`config.mk`:
```
export PLATFORM = asap7
export DESIGN_NAME = ic_cache_fsm
export DESIGN_NICKNAME = d
export VERILOG_FILES = /design/src/rtl/ic_cache_fsm.sv
export SDC_FILE = /design/constraint.sdc
export NUM_CORES = 2
export LEC_CHECK = 0
export BUFFER_PORTS_ARGS = -buffer_cell BUFx2_ASAP7_75t_R
export CAP_MARGIN = 20
export CORE_MARGIN = 1.5
export CORE_UTILIZATION = 60
export CORNER = TC
export DETAILED_ROUTE_END_ITERATION = 8
export GPL_TIMING_DRIVEN = 0
export PLACE_DENSITY_LB_ADDON = 0.25
export SYNTH_ARGS = -nofsm -noshare
export SYNTH_HDL_FRONTEND = slang
export SYNTH_SLANG_ARGS = --single-unit
```
`constraint.sdc`:
```
# times in ps, capacitances in fF
create_clock -name clk -period 740 [get_ports clk]
set_input_delay 74 -clock clk [delete_from_list [all_inputs] [get_ports clk]]
set_output_delay 74 -clock clk [all_outputs]
set_load 10 [all_outputs]
```
`src/rtl/ic_cache_fsm.sv`:
```
// ic_cache_fsm: control FSM of a direct-mapped instruction cache.
// The cache has 512 lines of 128 bits. Tags and data live in external
// simple-dual-port RAMs. The valid bits are kept here.
// Build option: define IC_PRELOAD_EN to fetch PRELOAD_LINES lines from
// first_addr after reset. Without it, reset goes straight to IDLE and
// lines are filled only on misses.
//
// state   | meaning
// PRELOAD | fetch the initial run of lines over DMA
// IDLE    | wait for a pending fetch request
// LOOKUP  | wait out the RAM read latency, then compare tag and valid bit
// REFILL  | hold the DMA request until it is acked
// RESP    | write the refilled line; ic_data/cpu_read_ack are high this cycle
module ic_cache_fsm #(
    parameter int ADDR_W        = 33,
    parameter int DATA_W        = 128,
    parameter int INDEX_W       = 9,
    parameter int TAG_W         = 20,
    parameter int RAM_RD_LAT    = 2,
    parameter int PRELOAD_LINES = 2
) (
    input  logic               clk,
    input  logic               rst,
    input  logic [ADDR_W-1:0]  cpu_read_addr,
    input  logic               cpu_read_valid,
    input  logic [ADDR_W-1:0]  first_addr,
    input  logic               ic_read_dma_ack,
    input  logic [DATA_W-1:0]  ic_read_dma_data,
    input  logic [TAG_W-1:0]   tag_doutb,
    input  logic [DATA_W-1:0]  ram_doutb,
    output logic [DATA_W-1:0]  ic_data,
    output logic               cpu_read_ack,
    output logic [ADDR_W-1:0]  ic_read_dma_addr,
    output logic               ic_read_dma_valid,
    output logic               tag_hit,
    output logic               tag_miss,
    output logic               tag_wea,
    output logic [INDEX_W-1:0] tag_addra,
    output logic [TAG_W-1:0]   tag_dina,
    output logic [INDEX_W-1:0] tag_addrb,
    output logic               ram_wea,
    output logic [INDEX_W-1:0] ram_addra,
    output logic [DATA_W-1:0]  ram_dina,
    output logic [INDEX_W-1:0] ram_addrb
);
    localparam int OFF_W  = ADDR_W - TAG_W - INDEX_W;
    localparam int LINE_W = ADDR_W - OFF_W;
    localparam int CNT_W  = (RAM_RD_LAT < 1) ? 1 : $clog2(RAM_RD_LAT + 1);

    typedef enum logic [2:0] {
        S_PRELOAD, S_IDLE, S_LOOKUP, S_REFILL, S_RESP
    } state_t;

`ifdef IC_PRELOAD_EN
    localparam state_t RST_STATE = (PRELOAD_LINES > 0) ? S_PRELOAD : S_IDLE;
    localparam int     PL_W      = (PRELOAD_LINES < 1) ? 1 : $clog2(PRELOAD_LINES + 1);
    logic [PL_W-1:0]   pl_left, pl_left_n;
    logic [LINE_W-1:0] pl_line, pl_line_n;
`else
    localparam state_t RST_STATE = S_IDLE;
`endif

    state_t                  state, state_n;
    logic                    pend_vld, pend_take;
    logic [LINE_W-1:0]       pend_line;
    logic [LINE_W-1:0]       cur_line, cur_line_n;
    logic [CNT_W-1:0]        lat_cnt, lat_cnt_n;
    logic [(1<<INDEX_W)-1:0] line_vld;
    logic                    set_vld;
    logic [INDEX_W-1:0]      set_idx;
    logic [INDEX_W-1:0]      cur_idx;
    logic [TAG_W-1:0]        cur_tag;
    logic [LINE_W-1:0]       dma_line;

    logic [DATA_W-1:0]       ic_data_n, wr_data_n;
    logic                    ack_n, hit_n, miss_n, dma_vld_n, wr_n;
    logic [ADDR_W-1:0]       dma_addr_n;
    logic [INDEX_W-1:0]      wr_idx_n, rd_idx_n;
    logic [TAG_W-1:0]        wr_tag_n;

    // byte offsets never matter; first_addr is unused without preload
    logic unused_bits;
    assign unused_bits = ^{cpu_read_addr[OFF_W-1:0], first_addr};

    assign cur_idx  = cur_line[INDEX_W-1:0];
    assign cur_tag  = cur_line[LINE_W-1:INDEX_W];
    assign dma_line = ic_read_dma_addr[ADDR_W-1:OFF_W];

    // one-deep pending request; a new strobe wins over the IDLE hand-off
    always_ff @(posedge clk) begin
        if (rst) begin
            pend_vld  <= 1'b0;
            pend_line <= '0;
        end else if (cpu_read_valid) begin
            pend_vld  <= 1'b1;
            pend_line <= cpu_read_addr[ADDR_W-1:OFF_W];
        end else if (pend_take) begin
            pend_vld  <= 1'b0;
        end
    end

`ifdef IC_PRELOAD_EN
    // preload progress: lines left (down-counter) and line offset from first_addr
    always_ff @(posedge clk) begin
        if (rst) begin
            pl_left <= PL_W'(PRELOAD_LINES);
            pl_line <= '0;
        end else begin
            pl_left <= pl_left_n;
            pl_line <= pl_line_n;
        end
    end
`endif

    // next state and next values of every registered output
    always_comb begin
        state_n    = state;
        cur_line_n = cur_line;
        lat_cnt_n  = lat_cnt;
        pend_take  = 1'b0;
        set_vld    = 1'b0;
        set_idx    = cur_idx;
        ic_data_n  = ic_data;
        ack_n      = 1'b0;
        hit_n      = 1'b0;
        miss_n     = 1'b0;
        dma_vld_n  = ic_read_dma_valid;
        dma_addr_n = ic_read_dma_addr;
        wr_n       = 1'b0;
        wr_idx_n   = ram_addra;
        wr_tag_n   = tag_dina;
        wr_data_n  = ram_dina;
        rd_idx_n   = ram_addrb;
`ifdef IC_PRELOAD_EN
        pl_left_n  = pl_left;
        pl_line_n  = pl_line;
`endif
        case (state)
`ifdef IC_PRELOAD_EN
            S_PRELOAD: begin
                if (!ic_read_dma_valid) begin
                    dma_vld_n  = 1'b1;
                    dma_addr_n = {first_addr[ADDR_W-1:OFF_W] + pl_line, {OFF_W{1'b0}}};
                end else if (ic_read_dma_ack) begin
                    dma_vld_n = 1'b0;
                    wr_n      = 1'b1;
                    wr_idx_n  = dma_line[INDEX_W-1:0];
                    wr_tag_n  = dma_line[LINE_W-1:INDEX_W];
                    wr_data_n = ic_read_dma_data;
                    set_vld   = 1'b1;
                    set_idx   = dma_line[INDEX_W-1:0];
                    pl_line_n = pl_line + LINE_W'(1);
                    pl_left_n = pl_left - PL_W'(1);
                    if (pl_left == PL_W'(1)) state_n = S_IDLE;
                end
            end
`endif
            S_IDLE: begin
                if (pend_vld) begin
                    pend_take  = 1'b1;
                    cur_line_n = pend_line;
                    rd_idx_n   = pend_line[INDEX_W-1:0];
                    lat_cnt_n  = CNT_W'(RAM_RD_LAT);
                    state_n    = S_LOOKUP;
                end
            end
            S_LOOKUP: begin
                if (lat_cnt != '0) begin
                    lat_cnt_n = lat_cnt - CNT_W'(1);
                end else if (line_vld[cur_idx] && (tag_doutb == cur_tag)) begin
                    hit_n     = 1'b1;
                    ack_n     = 1'b1;
                    ic_data_n = ram_doutb;
                    state_n   = S_IDLE;
                end else begin
                    miss_n     = 1'b1;
                    dma_vld_n  = 1'b1;
                    dma_addr_n = {cur_line, {OFF_W{1'b0}}};
                    state_n    = S_REFILL;
                end
            end
            S_REFILL: begin
                if (ic_read_dma_ack) begin
                    dma_vld_n = 1'b0;
                    wr_n      = 1'b1;
                    wr_idx_n  = cur_idx;
                    wr_tag_n  = cur_tag;
                    wr_data_n = ic_read_dma_data;
                    ic_data_n = ic_read_dma_data;
                    ack_n     = 1'b1;
                    set_vld   = 1'b1;
                    state_n   = S_RESP;
                end
            end
            S_RESP:  state_n = S_IDLE;
            default: state_n = S_IDLE;
        endcase
    end

    // state, lookup context, valid bits and all registered outputs
    always_ff @(posedge clk) begin
        if (rst) begin
            state             <= RST_STATE;
            cur_line          <= '0;
            lat_cnt           <= '0;
            line_vld          <= '0;
            ic_data           <= '0;
            cpu_read_ack      <= 1'b0;
            tag_hit           <= 1'b0;
            tag_miss          <= 1'b0;
            ic_read_dma_valid <= 1'b0;
            ic_read_dma_addr  <= '0;
            tag_wea           <= 1'b0;
            tag_addra         <= '0;
            tag_dina          <= '0;
            tag_addrb         <= '0;
            ram_wea           <= 1'b0;
            ram_addra         <= '0;
            ram_dina          <= '0;
            ram_addrb         <= '0;
        end else begin
            state             <= state_n;
            cur_line          <= cur_line_n;
            lat_cnt           <= lat_cnt_n;
            if (set_vld) line_vld[set_idx] <= 1'b1;
            ic_data           <= ic_data_n;
            cpu_read_ack      <= ack_n;
            tag_hit           <= hit_n;
            tag_miss          <= miss_n;
            ic_read_dma_valid <= dma_vld_n;
            ic_read_dma_addr  <= dma_addr_n;
            tag_wea           <= wr_n;
            tag_addra         <= wr_idx_n;
            tag_dina          <= wr_tag_n;
            tag_addrb         <= rd_idx_n;
            ram_wea           <= wr_n;
            ram_addra         <= wr_idx_n;
            ram_dina          <= wr_data_n;
            ram_addrb         <= rd_idx_n;
        end
    end
endmodule

```
==> key figures <==
Outcome
  • Status: complete, no violations

Layout
  • Most frequent cells in the layout: 1232 x BUFx2, 895 x DFFHQNx1, 599 x OA211x2
  • Fraction of layout cells with a size suffix above 1: 47.8%
  • Most common cell after layout, fill and taps aside: BUFx2
  • # diodes: 0
  • Area grow syn2layout: 14.8%
  • Design Area, Final: 708 um^2
  • Nets: 5988
  • Fin util: 69.4%
  • Finished Layout Cells: 5978

Pwr
  • Pwr dens: 6770 nW/um^2
  • Pwr Total: 4.79 mW
  • Maximum vdd drop: 3.03 mV
  • Leakage: 710 nW

Clock network
  • Worst-Skew Late Latency: 111 ps
  • CTS Root Cell: BUFx8
  • CTS buffer count: 49
  • Htree depth: 2
  • Resize count post-CTS: 0
  • CTS max path bufs: 3
  • TritonCTS clock tree: built
  • Reg clk slew, reported paths: 22 ps
  • Num Clock Sinks: 895

Placed design
  • PortBufs: 653
  • Placed Area: 673 um^2
  • GPL Wtd Cong: 0.650
  • Dpl hpwl: 14.8 mm
  • Inst Count DP: 5728
  • Post-placement setup slack: 168 ps

Logic synthesis
  • Synth unique cells: 33
  • Syn avg cell area: 0.129 um^2
  • Largest family of logic cells by synthesized area: compound AO/OA/AOI/OAI gates
  • Prevailing post-synth register cell: DFFHQNx1
  • Xor and xnor area share after synthesis: 0.416%
  • Simple-Gate Fraction of Synth Area: 17.2%
  • Synth Register Bits: 895
  • Seq/Total Area, Yosys: 42.3%
  • Adder-Cell Fraction of Synth Area: 0%
  • FFs w/ async S/R, synth: 0%
  • Post-Syn Instances: 4776
  • Fraction of the mapped netlist area in compound gates: 29.8%
  • Synthesized area: 616 um^2
  • Yosys warns: 1

Timing
  • Fin crit period: 596 ps
  • Setup TNS: 0 ps
  • Final hold vios: 0
  • Fin. max-slew vios: 0
  • Worst slew pin tran: 125 ps
  • Slew HR: 60.9%
  • Period utilization: 80.6%
  • RSZ-0062 raised after global routing: false
  • Final setup margin: 144 ps
  • Final setup fails: 0
  • Top achievable clock speed: 1680 MHz
  • Clock skew: 13.6 ps
  • WHS: 6.90 ps

Drt
  • Pre-antenna DRT Iters: 5
  • DR vias: 50600
  • DRT antenna net count: 0
  • Vias/cell: 8.46
  • Routed Wire Length: 20.2 mm
  • Uppermost routed layer: M7
  • M4 WL: 3.65 mm
  • Drt initial violations: 1442
  • WL M3: 9.49 mm
  • Routed WL per cell: 3.38 um
  • WL M2: 5.90 mm
  • DR DRC count: 0

GRT
  • Vias in the first global route: 44400
  • Total track usage: 18.8%
  • Pin count of the biggest net entering global routing: 27
  • Congestion Overflow GR: 0
  • Global-route wire length before repair: 28.0 mm

Setup path
  • CP Launch Type: flip-flop
  • Kind of critical path: reg2reg
  • Worst-path maximum fanout: 10
  • Family with the most delay on the worst path: buffers and inverters
  • CP peak stage delay: 55 ps
  • Crit path required time: 831 ps
  • Critical path arrival: 687 ps
  • Setup crit end kind: flip-flop
  • Worst path bufs/invs: 6
  • Critical-path cell list: BUFx6f -> INVx2 -> BUFx3 -> AND2x2 -> BUFx2 -> OA211x2 -> OR4x1 -> AND4x1 -> OR4x1 -> OA31x2 -> BUFx3 -> NOR2x1 -> BUFx2 -> OA211x2
  • CP max-delay cell: DFFHQNx1

Die
  • Die Y: 35.1 um
  • Starting Density: 60.4%
  • Core area: 1020 um^2
  • Chip width: 35.1 um
  • Num rows: 118
  • # IOs: 697
  • Full die area: 1230 um^2

Hold path
  • Type of the worst min-delay path: in2reg

Run
  • MaxCap Viol Count: 0
## report_power, final
| group | leakage [nW] | total (mW) | switching, mW | internal (mW) |
|---|---|---|---|---|
| clock | 35.9 | 1.17 | 0.544 | 0.629 |
| combinational | 477 | 1.87 | 1.23 | 0.641 |
| sequential | 197 | 1.74 | 0.0708 | 1.67 |
## path summary, 6_finish.rpt
check | startpoint | endpoint | slack (ps) | cells past startpoint
worst min register to register | line_vld[499] | line_vld[499] | 55 | 1
worst max-delay path | ram_addrb[0] | ic_read_dma_addr[19] | 144 | 14
worst min-delay path | ram_doutb[68] | ic_data[68] | 7 | 4
worst max register to register | ram_addrb[0] | ic_read_dma_addr[19] | 144 | 14
## worst register-to-register path, stage by stage (launching register included)
cell	delay [ps]
DFFHQNx1	55
BUFx6f	26
INVx2	16
BUFx3	28
AND2x2	44
BUFx2	49
OA211x2	48
OR4x1	46
AND4x1	33
OR4x1	46
OA31x2	46
BUFx3	44
NOR2x1	25
BUFx2	38
OA211x2	36
## cells in the mapped netlist, types with 8 or more instances
library cell | number | area share, %
BUFx4f | 18 | 0.34
AND3x1 | 20 | 0.28
NAND2x1 | 383 | 5.4
BUFx3 | 24 | 0.34
DFFHQNx1 | 895 | 42
AND4x1 | 21 | 0.35
AOI21x1 | 131 | 2.5
NOR2x1 | 519 | 7.4
XOR2x2 | 16 | 0.42
BUFx2 | 418 | 4.9
AOI211x1 | 128 | 3.6
OA33x2 | 39 | 0.92
AO21x1 | 167 | 2.4
OA211x2 | 599 | 11
OR2x2 | 12 | 0.17
OR4x1 | 27 | 0.45
OA21x2 | 514 | 8.5
AND2x2 | 135 | 1.9
INVx1 | 580 | 4.1
AO33x2 | 16 | 0.38
OR3x1 | 79 | 1.1
BUFx6f | 17 | 0.40
AND5x1 | 8 | 0.15
## state kept, by name, summed over array words and instances (netlist names), 2 cells and up
| register | cells |
|---|---|
| cur_line | 21 |
| ram_addra | 9 |
| ram_dina | 128 |
| ic_data | 128 |
| tag_dina | 20 |
| ic_read_dma_addr | 29 |
| state | 3 |
| line_vld | 512 |
| pend_line | 29 |
| lat_cnt | 2 |
| ram_addrb | 8 |
## timing repair
item                      4_1_cts  5_1_grt
setup buffers                   0        0
hold endpoints to repair      155        4
hold buffers                  155        4
## cell families after synthesis
kind of cell / after synthesis
xor gates and xnor gates: 16
buffers and inverters: 1060
and+or+nand+nor: 1204
other: 1
DFF: 895
AOI/OAI and AO/OA: 1600
## metal layers
metal | track usage, % | vias up
M1 | - | 17800
M7 | 0.113 | -
M5 | 6.14 | 37
M3 | 37.8 | 5028
M2 | 38.4 | 27000
M4 | 9.88 | 814
M6 | 0 | 7
## cell type report
cell class / count / area (um^2)
buffer: 478 / 37.4
sequential: 895 / 261
multi-input combinational: 2820 / 292
tap: 296 / 8.63
inverter: 582 / 25.5
fill: 5187 / 313
clock buffer: 73 / 21.4
clock inverter: 18 / 2.00
tie: 4 / 0.175
timing repair buffer: 812 / 59.2
Note: power is estimated with default switching activity, not from simulation.
